--- config.mk ---
export PLATFORM = ihp-sg13g2
export DESIGN_NAME = rr_mux_arbiter
export DESIGN_NICKNAME = d
export VERILOG_FILES = /design/src/rtl/rr_mux_arbiter.sv
export SDC_FILE = /design/constraint.sdc
export NUM_CORES = 1
export LEC_CHECK = 0
export BUFFER_PORTS_ARGS = -buffer_cell sg13g2_buf_2
export CORE_MARGIN = 22
export CORE_UTILIZATION = 40
export CTS_BUF_LIST = sg13g2_buf_4 sg13g2_buf_8
export CTS_CLUSTER_DIAMETER = 60
export DETAILED_ROUTE_END_ITERATION = 10
export PLACE_DENSITY = 0.68
export REMOVE_ABC_BUFFERS = 1
export SYNTH_ARGS = -nofsm -noshare
export SYNTH_HDL_FRONTEND = slang
export SYNTH_SLANG_ARGS = --single-unit
--- constraint.sdc ---
create_clock -name clk_i -period 2 [get_ports clk_i]
set_clock_uncertainty 0.1 [all_clocks]
set_input_delay 0.1 -clock clk_i [delete_from_list [all_inputs] [get_ports clk_i]]
set_output_delay 0.1 -clock clk_i [all_outputs]
set_load 0.02 [all_outputs]
--- src/rtl/rr_mux_arbiter.sv ---
// Round-robin 4:1 arbiter with a registered output stage and valid/ready
// handshake toward a single downstream consumer.
module rr_mux_arbiter #(
  parameter int size = 32
) (
  input  logic            clk_i,
  input  logic            rst_i,
  input  logic [3:0]      req_i,
  input  logic [size-1:0] data0_i,
  input  logic [size-1:0] data1_i,
  input  logic [size-1:0] data2_i,
  input  logic [size-1:0] data3_i,
  output logic [3:0]      gnt_o,
  output logic [1:0]      switch_o,
  output logic            out_valid_o,
  input  logic            out_ready_i,
  output logic [size-1:0] mux_out_o,
  output logic [15:0]     xfer_cnt_o
);

  typedef enum logic {
    S_EMPTY = 1'b0,
    S_FULL  = 1'b1
  } state_t;

  state_t          r_state;
  state_t          w_state_nxt;
  logic [1:0]      r_ptr;
  logic [1:0]      r_sw;
  logic [size-1:0] r_data;
  logic [15:0]     r_cnt;

  logic [7:0]      w_dbl;
  logic [3:0]      w_rot;
  logic [1:0]      w_off;
  logic [1:0]      w_win;
  logic            w_any;
  logic            w_accept;
  logic            w_slot;
  logic            w_take;
  logic [size-1:0] w_wdata;

  // Rotate requests so that bit 0 is the current priority holder.
  assign w_dbl = {req_i, req_i} >> r_ptr;
  assign w_rot = w_dbl[3:0];
  assign w_any = |req_i;

  always_comb begin
    w_off = 2'd0;
    if (w_rot[0])      w_off = 2'd0;
    else if (w_rot[1]) w_off = 2'd1;
    else if (w_rot[2]) w_off = 2'd2;
    else if (w_rot[3]) w_off = 2'd3;
  end

  assign w_win    = r_ptr + w_off;
  assign w_accept = (r_state == S_FULL) & out_ready_i;
  assign w_slot   = (r_state == S_EMPTY) | w_accept;
  assign w_take   = rst_i & w_slot & w_any;

  always_comb begin
    w_wdata = data0_i;
    unique case (w_win)
      2'd0: w_wdata = data0_i;
      2'd1: w_wdata = data1_i;
      2'd2: w_wdata = data2_i;
      2'd3: w_wdata = data3_i;
    endcase
  end

  always_comb begin
    w_state_nxt = r_state;
    unique case (r_state)
      S_EMPTY: if (w_any) w_state_nxt = S_FULL;
      S_FULL:  if (out_ready_i && !w_any) w_state_nxt = S_EMPTY;
    endcase
  end

  always_ff @(posedge clk_i) begin
    if (!rst_i) begin
      r_state <= S_EMPTY;
      r_ptr   <= 2'd0;
      r_sw    <= 2'd0;
      r_data  <= '0;
      r_cnt   <= 16'd0;
    end else begin
      r_state <= w_state_nxt;
      if (w_take) begin
        r_data <= w_wdata;
        r_sw   <= w_win;
        r_ptr  <= w_win + 2'd1;
      end
      if (w_accept) r_cnt <= r_cnt + 16'd1;
    end
  end

  assign gnt_o       = w_take ? (4'b0001 << w_win) : 4'b0000;
  assign switch_o    = r_sw;
  assign out_valid_o = (r_state == S_FULL);
  assign mux_out_o   = r_data;
  assign xfer_cnt_o  = r_cnt;

endmodule
Word-level counts from Yosys, hierarchy flattened
Index checks and enable logic that the tools add are counted.
{"block": "word_totals", "register_bits": 53, "latchBits": 0, "ramBits": 0, "rom_bits": 0, "output_inout_bits": 55, "elab_cells": 31, "memories": 0}
{"block": "op_classes", "n_addsub": 3, "multipliers": 0, "n_div": 0, "n_lt_le_gt_ge": 0, "eq_ne": 3, "n_shift": 2, "n_mux": 9, "bitwise_logic": 5, "reduce_logical": 4}
{"operator": "$pmux W32 S4", "n": 1}
{"operator": "$add A16 B1 Y16 const B", "n": 1}
{"operator": "$mux W2", "n": 4}
{"operator": "$shr A8 B2 Y4", "n": 1}
{"operator": "$eq A2 B2 Y1 const B", "n": 2}
{"operator": "$mux W4", "n": 1}
{"operator": "$reduce_or A4 Y1", "n": 1}
{"operator": "$shl A1 B2 Y4 const A", "n": 1}
{"operator": "$and A1 B1 Y1", "n": 3}
{"operator": "$add A2 B1 Y2 const B", "n": 1}
{"operator": "$add A2 B2 Y2", "n": 1}
{"operator": "$eq A2 B1 Y1 const B", "n": 1}
{"operator": "$logic_not A2 Y1", "n": 1}
{"operator": "$mux W1", "n": 2}
{"operator": "$pmux W1 S2", "n": 1}
{"operator": "$logic_and A1 B1 Y1", "n": 1}
{"operator": "$logic_not A1 Y1", "n": 1}
{"operator": "$not A1 Y1", "n": 1}
{"operator": "$or A1 B1 Y1", "n": 1}

Depth between registers and ports, before layout
Gate-level depths: netlist of run 1.
{"block": "depth", "word_depth": 8, "ltp_mapped": 10, "depth_no_buf": 6}

Worst setup path after synthesis of run 1
Ideal clock, no wire load.
{"block": "synth_path", "path_kind": "reg-to-reg", "from": "register r_cnt[0] (netlist: xfer_cnt_o[0])", "to": "register r_cnt[15] (netlist: xfer_cnt_o[15])", "setup_ns": 0.124, "arrival_time_ns": 1.087, "required_time_ns": 1.776, "path_slack_ns": 0.689, "path_stages_with_launch": 7, "cell_sequence": "dfrbpq_1 -> nand3_1 -> nor4_2 -> nand3_1 -> nor4_2 -> xnor2_1 -> nor2_1"}
{"block": "synth_between", "elab_chain_cells": 1}
{"item": "from (decl)", "line_no": "31", "rtl": "logic [15:0] r_cnt;"}
{"item": "from (signal assigned)", "line_no": "93", "rtl": "if (w_accept) r_cnt <= r_cnt + 16'd1;"}
{"item": "$add A16 B1 Y16", "line_no": "93"}
No other way between the ends.
A chain may end at the register's enable or synchronous reset.

Worst setup path in the final report of run 1
{"block": "layout_path", "from": "register r_ptr[0]", "to": "register r_data[26] (netlist: mux_out_o[26])"}
{"block": "layout_between", "elab_chain_cells": 8, "word_cells_on_any_way": 11, "cone_classes": "1 x add/sub; 3 x eq/ne; 1 x shift; 5 x mux; 1 x reduce/logical"}
{"item": "from (decl)", "line_no": "28", "rtl": "logic [1:0] r_ptr;"}
{"item": "from (signal assigned)", "line_no": "91", "rtl": "r_ptr <= w_win + 2'd1;"}
{"item": "$shr A8 B2 Y4", "line_no": "44", "rtl": "assign w_dbl = {req_i, req_i} >> r_ptr;"}
{"item": "$mux W2", "line_no": "53", "rtl": "else if (w_rot[3]) w_off = 2'd3;"}
{"item": "$mux W2", "line_no": "52", "rtl": "else if (w_rot[2]) w_off = 2'd2;"}
{"item": "$mux W2", "line_no": "51", "rtl": "else if (w_rot[1]) w_off = 2'd1;"}
{"item": "$mux W2", "line_no": "50", "rtl": "if (w_rot[0]) w_off = 2'd0;"}
{"item": "$add A2 B2 Y2 *", "line_no": "56", "rtl": "assign w_win = r_ptr + w_off;"}
{"item": "$eq A2 B2 Y1 (tied with other cells)", "line_no": "63", "rtl": "unique case (w_win)"}
{"item": "$pmux W32 S4 *", "line_no": "63"}
{"item": "to (signal assigned)", "line_no": "89", "rtl": "r_data <= w_wdata;"}
{"item": "to (decl)", "line_no": "30", "rtl": "logic [size-1:0] r_data;"}
Every way passes the cells marked *; elsewhere a longest branch is shown, timed or not.

==> results.md, run 1 <==
* Post-CTS setup buffer count at 0
* Pins over their fanout limit at 0
* Final net count at approximately 900
* Clock input transition at the sequential cells of the worst setup and hold paths at about 0.06 ns
* Layout Cell Area excl Fill at approximately 0.0094 mm²
* Starting Density at 40.6%
* Post-layout minimum cycle time at 1.64 ns
* Chip width at 178 µm
* Top_reg_cell synth: dfrbpq_1
* Total power density per cell area at between 300 and 400 mW/mm²
* Transition at the pin with the smallest max-transition slack at 0.317 ns
* Via density per instance at 5.27
* Number of gates given a new drive strength after cts at 0
* Post-route worst setup slack at 0.357 ns
* Maximum frequency from static timing analysis at about 600 MHz
* Standard-cell row count at 35
* Overflow left after global routing at 0
* Maximum VDD drop at 2550 µV
* Worst path required time at 2.02 ns
* Number of buffers added on ports at 189
* Number of buffers added to fix hold violations after cts at 1
* Most frequent standard cell in the layout excluding fill and tap cells: buf_2
* Number of filler cells placed in the layout at 1064
* Global-route wire length before repair at 29400 µm
* Kind of end point of the critical path: flip-flop
* Clock tree from TritonCTS: built
* Result of the run: finished clean
* First DRT Iteration DRCs at approximately 200
* Gate family responsible for the most delay along the worst path: buffers and inverters
* Detailed-route via count at 4052
* GP Congestion at 0.630
* RSZ-0062 raised after global routing: false
* Floorplan Core Area at 0.0177 mm²
* Number of detailed-routing iterations run before antenna repair at 4
* Worst min-delay path category: in -> reg
* Clock latency at the later pin of the worst-skew pair at between 0.2 and 0.25 ns
* Number of standard cells after synthesis at 497
* Final-report setup violation count at 0
* Largest fanout on the critical path at 8
* Library cell used as clock root buffer: buf_4
* Critical-path cell with the highest stage delay: nor3_2
* Number of distinct library cell variants in the gate-level netlist after synthesis at 29
* Maximum clock insertion buffer count at 2
* Fin. Hold Viols at 0
* Synth-to-layout area growth at 30.5%
* Final cell utilization of the core at roughly 53%
* GRT Overall Usage at 8.31%
* Layout cell share with drive strength beyond 1 at 26.9%
* Cell area reported after detailed placement at 0.00920 mm²
* Synthesis-stage register bit count at 53
* Number of tap cells inserted at 0
* Fin crit share at 82.2%
* Max-cap violations at 0
* Maximum number of pins on one net before global-route repair at 9
* Buffer and inverter count on the worst path at 3
* Synthesized area per cell at 14.4 µm²
* Ant diodes at 0
* TritonCTS Buffers at 9
* Number of clock sinks seen by CTS at 53
* Initial antenna violation count at 0
* Area of the die at about 0.032 mm²
* Static power due to leakage at approximately 560 nW
* Sequential fraction of the synthesis area at 36.2%
* Most common cell on crit path: a21oi_1
* DRC violation count after routing at 0
* Total Routed Length at 19600 µm
* Post-place setup slack at between 0.2 and 0.3 ns
* CP Data Arrival Time at between 1.5 and 2 ns
* Mapped cell area at between 0.007 and 0.008 mm²
* Type of the worst setup path: reg -> reg
* Number of nets with antenna violations after detailed routing at 0
* Critical Path, Cell by Cell: nand2b_1 > a21oi_1 > nor3_2 > buf_4 > buf_2 > buf_1 > a21oi_1 > o21ai_1 > a21oi_1
* I/O pins at 190
* Average wire per standard cell at 25.4 µm
* Number of levels the H-tree was split into at 3
* Post-detail-place hpwl at 16700 µm
* Slew headroom at between 80% and 90%
* Via count of the first global-routing pass at 4355
* DIE HEIGHT at approximately 180 µm
* Kind of start point of the critical path: flip-flop
* Warnings, synthesis at 1
* Commonest cells after routing, fill and taps aside: 193 x buf_2, 73 x nand2_1, 69 x a21oi_1
* Largest stage delay on the critical path at 0.25 ns
* Number of pins with negative max-slew slack in the final report at 0
final timing paths:
path	from	depth (start not counted)	slack, ns	end
setup / recovery	r_ptr[0]$_SDFFE_PN0P_	9	0.36	mux_out_o[26]$_SDFFE_PN0P_
hold / removal	data1_i[4]	4	0.02	mux_out_o[4]$_SDFFE_PN0P_
setup reg to reg	r_ptr[0]$_SDFFE_PN0P_	9	0.36	mux_out_o[26]$_SDFFE_PN0P_
hold reg to reg	switch_o[0]$_SDFFE_PN0P_	2	0.21	switch_o[0]$_SDFFE_PN0P_
cell usage after synthesis, types with 2 or more instances:
cell / instances / area share (%)
xor2_1: 5 / 1.0
mux2_1: 65 / 16
buf_4: 8 / 1.6
nor3_1: 37 / 4.7
nand2b_1: 5 / 0.63
buf_1: 13 / 1.3
nand3_1: 7 / 0.89
nand4_1: 4 / 0.61
buf_8: 8 / 2.6
inv_1: 41 / 3.1
nor2_1: 27 / 2.7
xnor2_1: 11 / 2.2
dfrbpq_1: 53 / 36
o21ai_1: 40 / 5.1
nand2_1: 73 / 7.4
nand3b_1: 2 / 0.35
and2_1: 3 / 0.38
and4_1: 2 / 0.40
nor4_2: 2 / 0.61
nor2b_1: 2 / 0.25
buf_2: 13 / 1.6
a21oi_1: 69 / 8.7
per-stage QoR:
step	hold WS [ns]	TNS [ns]	cells	total power, mW
2_1_floorplan	0.0871	-14.81	507	2.21
3_3_place_gp	0.199	0	756	2.50
6_report	0.0193	0	769	2.91
3_5_place_dp	0.200	0	756	2.52
4_1_cts	0.00185	0	769	2.93
5_1_grt	0.00299	0	769	3.06
where the power goes:
group / total, mW / internal, mW / switching [mW]
Sequential: 1.61 / 1.57 / 0.0419
Clock: 0.405 / 0.171 / 0.234
Combinational: 0.891 / 0.424 / 0.467
layer usage:
metal | global-route usage [%] | vias up | routed length, µm
Metal2 | 19.3 | 1789 | 9560
Metal1 | - | 2208 | -
Metal5 | 0 | - | 0
Metal3 | 14.5 | 55 | 9700
Metal4 | 0 | 0 | 308
flip-flops by register name (all words and copies together), names as in the netlist:
signal and cells:
mux_out_o 32, xfer_cnt_o 16, r_ptr 2, switch_o 2, out_valid_o 1
worst min-delay path: stages:
cell     delay [ns]
buf_2          0.06
nand2_1        0.03
mux2_1         0.09
a21oi_1        0.05
cell type report:
| class | count | area, µm² | area share [%] |
|---|---|---|---|
| clock inverters | 3 | 16.3 | 0.174 |
| repair buffers | 250 | 2180 | 23.3 |
| clock buffers | 9 | 131 | 1.40 |
| flip-flops and latches | 53 | 2600 | 27.7 |
| tie cells | 53 | 385 | 4.11 |
| inverters | 42 | 230 | 2.46 |
| multi-input cells | 359 | 3820 | 40.8 |
cell families (layout without fill, tap and decap cells):
| logic type | after synthesis | after routing | synth area share [%] |
|---|---|---|---|
| mux | 65 | 65 | 16.4 |
| compound gates | 110 | 110 | 14.0 |
| flops | 53 | 53 | 36.2 |
| buf+inv | 84 | 304 | 10.4 |
| other cells | 1 | 53 | 0.101 |
| xor+xnor | 16 | 16 | 3.24 |
| simple gates | 168 | 168 | 19.7 |
Power figures use the tool's default switching activity.
==> run 2: changes to the inputs <==
--- a/config.mk
+++ b/config.mk
@@ -5,13 +5,14 @@
 export SDC_FILE = /design/constraint.sdc
 export NUM_CORES = 1
 export LEC_CHECK = 0
+export ABC_AREA = 1
 export BUFFER_PORTS_ARGS = -buffer_cell sg13g2_buf_2
 export CORE_MARGIN = 22
 export CORE_UTILIZATION = 40
 export CTS_BUF_LIST = sg13g2_buf_4 sg13g2_buf_8
 export CTS_CLUSTER_DIAMETER = 60
 export DETAILED_ROUTE_END_ITERATION = 10
-export PLACE_DENSITY = 0.68
+export PLACE_DENSITY = 0.67
 export REMOVE_ABC_BUFFERS = 1
 export SYNTH_ARGS = -nofsm -noshare
 export SYNTH_HDL_FRONTEND = slang
==> constraint.sdc (replaced) <==
create_clock -name clk_i -period 1.65 [get_ports clk_i]
set_clock_uncertainty 0.1 [all_clocks]
set_input_delay 0.0825 -clock clk_i [delete_from_list [all_inputs] [get_ports clk_i]]
set_output_delay 0.0825 -clock clk_i [all_outputs]
set_load 0.02 [all_outputs]
==> run 2 against run 1 <==
Effect of this change: the run now ends with setup timing unresolved; critical path depth grew 2; die area is 5.8% higher; combinational power rose to 4.7 times the previous value; setup slack got worse by 0.46 ns; power is 150% higher; flip-flop and latch count unchanged; synthesized area up 7.7%; cell count up 22%; sequential power increased by 37%; critical endpoint is now gnt_o[0]; largest power group is now combinational logic; highest routed layer unchanged.
==> results.md, run 2 <==
* Result of the run: finished with violations
* Violated checks: setup timing
* Number of buffers added to fix hold violations after cts at 0 (-1)
* Number of distinct library cell variants in the gate-level netlist after synthesis at 28 (-3.4%)
* Number of buffers added on ports at 189 (unchanged)
* Fin. Hold Viols at 0 (unchanged)
* DIE HEIGHT at 183 µm (+2.8%)
* Detailed-route via count at 4699 (+16%)
* Simple-gate share of the synthesized area at 44.5% (+25 points)
* Number of tap cells inserted at 0 (unchanged)
* Ant diodes at 0 (unchanged)
* Average wire per standard cell at 23.0 µm (-9.6%)
* Worst setup path start: r_ptr[0]$_SDFFE_PN0P_
* Number of levels the H-tree was split into at 3 (unchanged)
* Sequential fraction of the synthesis area at 33.6% (-2.6 points)
* Warnings, synthesis at 1 (unchanged)
* Hold Path Origin: out_ready_i
* Hold depth at 3 (-1)
* Number of detailed-routing iterations run before antenna repair at 5 (+1)
* Clock latency at the later pin of the worst-skew pair at 0.17 ns (-0.07 ns)
* Number of clock sinks seen by CTS at 53 (unchanged)
* Number of nets with antenna violations after detailed routing at 0 (unchanged)
* GRT Overall Usage at 8.57% (+0.25 points)
* Top cell type's share of synthesized area at 33.6% (-2.6 points)
* Worst hold-check slack at 0.0494 ns (+0.0302 ns)
* Final Power at 7.12 mW (+150%)
* Type of the worst setup path: reg -> out
* Fin crit share at 106%
* FF-to-FF Start: r_ptr[0]$_SDFFE_PN0P_
* Post-synthesis xor/xnor area fraction at 0% (-3.2 points)
* Clock input transition at the sequential cells of the worst setup and hold paths at 0.03 ns (-0.03 ns)
* Synthesized area per cell at 12.4 µm² (-14%)
* Post-detail-place hpwl at 18000 µm (+7.8%)
* Global-route wire length before repair at 32500 µm (+11%)
* GP Congestion at 0.628 (-0.38%)
* Summed negative setup slack over all endpoints at -2.11 ns (-2.11 ns)
* Maximum number of pins on one net before global-route repair at 9 (unchanged)
* Cell area reported after detailed placement at 0.0101 mm² (+9.8%)
* Worst min-delay path category: in -> reg
* Maximum VDD drop at 9190 µV (+260%)
* Static power due to leakage at 566 nW (+1.0%)
* Total power density per cell area at 655 mW/mm² (+110%)
* Maximum clock insertion buffer count at 2 (unchanged)
* CP Data Arrival Time at 1.57 ns (-0.09 ns)
* Area of the die at 0.0335 mm² (+5.8%)
* Overflow left after global routing at 0 (unchanged)
* Commonest cells after routing, fill and taps aside: 207 x buf_2, 88 x inv_1, 79 x nand2_1
* Final-report setup violation count at 37 (+37)
* First DRT Iteration DRCs at 213 (+5.4%)
* Largest area contributor in the netlist: dfrbpq_1
* Total Routed Length at 21700 µm (+11%)
* Post-route worst setup slack at -0.104 ns (-0.461 ns)
* I/O pins at 190 (unchanged)
* Post-layout minimum cycle time at 1.75 ns
* Kind of start point of the critical path: flip-flop
* Initial antenna violation count at 0 (unchanged)
* Complex-gate fraction of the synthesized area at 6.43% (-7.5 points)
* Top-count cell post-synth: nand2_1
* FF-to-FF path depth at 14 (+5)
* Synth-to-layout area growth at 40.7%
* Maximum frequency from static timing analysis at between 500 and 600 MHz
* Via count of the first global-routing pass at 4897 (+12%)
* Transition at the pin with the smallest max-transition slack at 0.275 ns (-0.0419 ns)
* Library cell used as clock root buffer: buf_8
* Slew headroom at 89.0% (+1.7 points)
* Floorplan Core Area at 0.0189 mm² (+6.9%)
* Max-cap violations at 0 (unchanged)
* Number of pins with negative max-slew slack in the final report at 0 (unchanged)
* Largest register FFs at 32 (unchanged)
* DRC violation count after routing at 0 (unchanged)
* Synthesis-stage register bit count at 53 (unchanged)
* RSZ-0062 raised after global routing: true
* Most frequent standard cell in the layout excluding fill and tap cells: buf_2
* Largest fanout on the critical path at 7 (-1)
* Worst path required time at 1.47 ns (-0.55 ns)
* Kind of end point of the critical path: output pin
* Starting Density at 40.9% (+0.29 points)
* Layout Cell Area excl Fill at 0.0109 mm² (+16%)
* Mapped cell area at 0.00773 mm² (+7.7%)
* Top_reg_cell synth: dfrbpq_1
* Clock tree from TritonCTS: built
* Combinational family with the most area after synthesis: simple AND/OR/NAND/NOR gates
* Pins over their fanout limit at 0 (unchanged)
* Standard-cell row count at 36 (+2.9%)
* Final net count at 1076 (+19%)
* Share of cell area taken by muxes after synthesis at 0% (-16 points)
* Cell types with the highest counts after synthesis: 91 x nand2_1, 88 x inv_1, 78 x nor3_1
* Chip width at 183 µm (+2.8%)
* Number of standard cells after synthesis at 621 (+25%)
* Biggest area contributors in the synthesized netlist: dfrbpq_1 34%, nor3_1 9.2%, nand2_1 8.5%
* Layout cell share with drive strength beyond 1 at 38.1% (+11 points)
* TritonCTS Buffers at 9 (unchanged)
* Via density per instance at 4.99 (-5.3%)
==> run 2: changes by cell type after synthesis, moves of 31 or more <==
cell,change
a21oi_1,-57
inv_1,+47
mux2_1,-65
nand3_1,+65
nor2_1,+33
nor2b_2,+31
nor3_1,+41
o21ai_1,-35
==> run 2: final timing paths <==
kind,end,slack (ns)
min reg2reg,switch_o[1]$_SDFFE_PN0P_,0.21
max,gnt_o[0],-0.10
min,out_valid_o$_SDFF_PN0_,0.05
max reg2reg,mux_out_o[25]$_SDFFE_PN0P_,-0.10
==> run 2: final cells by class <==
type	count	area [µm²]
clock buffers	9	212
clock inverters	3	16.3
fillers	1102	8010
repair buffers	302	3100
inverters	93	528
tie cells	53	385
multi-input cells	429	4020
flip-flops and latches	53	2610
==> run 2: per-layer routing <==
metal	GRT usage, %	up-vias	routed length, µm
Metal1	-	2588	-
Metal4	0.135	0	614
Metal3	14.3	128	10200
Metal5	0	-	0
Metal2	20.5	1983	10900
==> run 2: timing repair <==
item,CTS,global route
pin swaps,15,20
setup buffers,15,11
resized for setup,30,40
hold endpoints to repair,0,0
setup endpoints to repair,36,41
==> run 2: logic make-up after synthesis <==
logic type | count (synthesis)
compound gates | 44
buf+inv | 138
flops | 53
other cells | 1
simple gates | 385
==> run 2: stage by stage <==
step                      util, %  instances  setup WS [ns]
after floorplan                 -        628         -0.726
after detailed placement     53.5        908         -0.264
after CTS                    56.0        932        -0.0643
after global placement       53.4        906         0.0169
after global routing         57.6        942         -0.215
final                        57.6        942         -0.104
==> run 2: critical path, cell delays in order, from the launching register on <==
cell      delay, ns
dfrbpq_2       0.23
o21ai_1        0.16
o21ai_1        0.12
nand2_1        0.08
nand3_1        0.16
a21oi_2        0.15
nand2_2        0.08
nand2_2        0.06
buf_8          0.09
buf_16         0.07
and3_1         0.12
buf_8          0.09
==> run 2: power breakdown <==
part	switching (mW)	internal [mW]
combinational	2.11	2.09
clock	0.324	0.407
sequential	0.116	2.08
total	2.55	4.57
==> run 3: changes to the inputs <==
--- a/config.mk
+++ b/config.mk
@@ -14,6 +14,7 @@
 export DETAILED_ROUTE_END_ITERATION = 10
 export PLACE_DENSITY = 0.67
 export REMOVE_ABC_BUFFERS = 1
+export SETUP_SLACK_MARGIN = 0.3
 export SYNTH_ARGS = -nofsm -noshare
 export SYNTH_HDL_FRONTEND = slang
 export SYNTH_SLANG_ARGS = --single-unit
==> run 3 against run 2 <==
Effect of this change: the flow still finishes with violations (setup timing); highest routed layer is now Metal5; sequential power is essentially flat; via count rose by 3.9%; critical path depth is 5 higher; wire length up 5.4%; clock power about the same; final area is 6.7% higher; core utilization up 3.9 points; flip-flop and latch count did not move.
==> results.md, run 3 (synthesized netlist as in run 2, its figures left out) <==
* Routed wl Metal4 at 567 µm (-7.7%)
* Maximum number of pins on one net before global-route repair at 9 (unchanged)
* Final cell utilization of the core at 61.4% (+3.9 points)
* Clock tree from TritonCTS: built
* Starting Density at 40.9% (unchanged)
* Number of buffers added on ports at 189 (unchanged)
* Largest fanout on the critical path at 8 (+1)
* GP Congestion at 0.628 (unchanged)
* TritonCTS Buffers at 9 (unchanged)
* Largest register FFs at 32 (unchanged)
* Average wire per standard cell at 23.3 µm (+1.3%)
* Chip width at 183 µm (unchanged)
* Clock input transition at the sequential cells of the worst setup and hold paths at 0.03 ns (about the same)
* I/O pins at 190 (unchanged)
* Library cell used as clock root buffer: buf_8
* Area of the die at 0.0335 mm² (unchanged)
* Kind of end point of the critical path: flip-flop
* Total placed cells including tap cells at 908 (unchanged)
* Result of the run: finished with violations
* Worst path required time at 1.61 ns (+0.14 ns)
* Fin crit share at 110% (+3.7 points)
* Commonest cells after routing, fill and taps aside: 218 x buf_2, 82 x inv_1, 80 x buf_1
* DIE HEIGHT at 183 µm (unchanged)
* Total Routed Length at 22800 µm (+5.4%)
* Slew headroom at 88.8% (-0.23 points)
* Kind of start point of the critical path: flip-flop
* Metal2 Wirelength at 11800 µm (+8.6%)
* Max-cap violations at 0 (unchanged)
* Final Power at 7.65 mW (+7.4%)
* Number of clock sinks seen by CTS at 53 (unchanged)
* Switching pwr at 2.65 mW (+4.2%)
* RSZ-0062 raised after global routing: true
* Fraction of power consumed by sequential logic at 28.7% (-2.1 points)
* GRT Overall Usage at 8.78% (+0.22 points)
* Post-layout minimum cycle time at 1.82 ns (+0.0617 ns)
* Proportion of power drawn by the clock network at 9.6% (-0.7 points)
* Static power due to leakage at 539 nW (-4.8%)
* First DRT Iteration DRCs at 227 (+6.6%)
* Maximum VDD drop at 10500 µV (+14%)
* Total power density per cell area at 659 mW/mm² (+0.64%)
* Post-route worst setup slack at -0.166 ns (-0.0617 ns)
* Cell-internal power at 4.99 mW (+9.2%)
* Via count of the first global-routing pass at 5117 (+4.5%)
* Standard-cell row count at 36 (unchanged)
* Floorplan Core Area at 0.0189 mm² (unchanged)
* Worst hold-check slack at 0.0471 ns (-0.00236 ns)
* Maximum clock insertion buffer count at 2 (unchanged)
* Global-route wire length before repair at 33500 µm (+2.9%)
* Net switching share of the total power at 34.7% (-1.1 points)
* Clock latency at the later pin of the worst-skew pair at 0.18 ns (about the same)
* Overflow left after global routing at 0 (unchanged)
* Final-report setup violation count at 38 (+2.7%)
* Number of tap cells inserted at 0 (unchanged)
* Type of the worst setup path: reg -> reg
* Number of detailed-routing iterations run before antenna repair at 4 (-1)
* Number of cells in the finished layout apart from fillers at 980 (+4.0%)
* Via density per instance at 4.98 (about the same)
* Fin. Hold Viols at 0 (unchanged)
* Final net count at 1114 (+3.5%)
* Transition at the pin with the smallest max-transition slack at 0.281 ns (+0.00574 ns)
* Number of levels the H-tree was split into at 3 (unchanged)
* Detailed-route via count at 4884 (+3.9%)
* Number of pins with negative max-slew slack in the final report at 0 (unchanged)
* CP Data Arrival Time at 1.78 ns (+0.21 ns)
* Maximum frequency from static timing analysis at 551 MHz (-3.4%)
* Synth-to-layout area growth at 50.1%
* Ant diodes at 0 (unchanged)
* Number of buffers added to fix hold violations after cts at 0 (unchanged)
* Post-detail-place hpwl at 18000 µm (unchanged)
* Layout cell share with drive strength beyond 1 at 41.7% (+3.6 points)
* Initial antenna violation count at 0 (unchanged)
* DRC violation count after routing at 0 (unchanged)
* Wire length on Metal3 at 10400 µm (+2.7%)
* Combinational share of power at 61.7% (+2.8 points)
* Most frequent standard cell in the layout excluding fill and tap cells: buf_2
* Worst min-delay path category: in -> reg
* Violated checks: setup timing
* Pins over their fanout limit at 0 (unchanged)
* Number of nets with antenna violations after detailed routing at 0 (unchanged)
==> run 3: per-layer routing <==
layer	part of all wire (%)	up-vias	track usage [%]
Metal2	52	2097	21.1
Metal5	0.0088	-	0
Metal3	46	126	14.6
Metal4	2.5	2	0.122
Metal1	-	2659	-
==> run 3: layout make-up <==
class / count / area, µm²
Clock buffer: 9 / 212
Clock inverter: 3 / 16.3
Fill cell: 1046 / 7280
Inverter: 93 / 543
Multi-Input combinational cell: 429 / 4150
Sequential cell: 53 / 2610
Tie cell: 53 / 385
Timing Repair Buffer: 340 / 3680
==> run 3: path summary, 6_finish.rpt <==
kind	start	to	slack, ns	cells past startpoint
setup / recovery	r_ptr[0]$_SDFFE_PN0P_	mux_out_o[10]$_SDFFE_PN0P_	-0.17	16
setup reg to reg	r_ptr[0]$_SDFFE_PN0P_	mux_out_o[10]$_SDFFE_PN0P_	-0.17	16
hold reg to reg	switch_o[1]$_SDFFE_PN0P_	switch_o[1]$_SDFFE_PN0P_	0.22	2
hold / removal	out_ready_i	out_valid_o$_SDFF_PN0_	0.05	3
==> run 3: critical path: stages (launching register included) <==
cell      delay, ns
dfrbpq_2       0.23
o21ai_1        0.17
o21ai_1        0.12
buf_1          0.10
nand2_2        0.05
nand3_1        0.15
nand2_1        0.09
nand2_2        0.08
buf_1          0.09
nand2_2        0.03
nand2_2        0.07
buf_8          0.11
buf_16         0.08
nand3_1        0.04
nand2_1        0.07
nor2_2         0.07
nor2b_2        0.04
==> run 3: stage by stage <==
step	setup TNS, ns	setup WS [ns]	cell area (µm²)
global route	-9.14	-0.273	11600
global placement	0	0.0169	10100
floorplan	-22.65	-0.726	7440
finish	-4.79	-0.166	11600
CTS	-0.541	-0.0475	11000
detailed placement	-2.40	-0.264	10100
==> run 3: repair_timing <==
action,4_1_cts,5_1_grt
resized for setup,70,68
cloned,0,0
pin swaps,30,52
setup endpoints to repair,46,53
setup buffers,42,18
==> run 3: power groups by stage <==
stage,clock network [mW],logic [mW],registers (mW)
2_1_floorplan,0,1.73,2.31
3_3_place_gp,0,3.51,2.20
3_5_place_dp,0,3.57,2.21
4_1_cts,0.764,4.02,2.20
5_1_grt,0.807,5.09,2.22
6_report,0.734,4.72,2.20
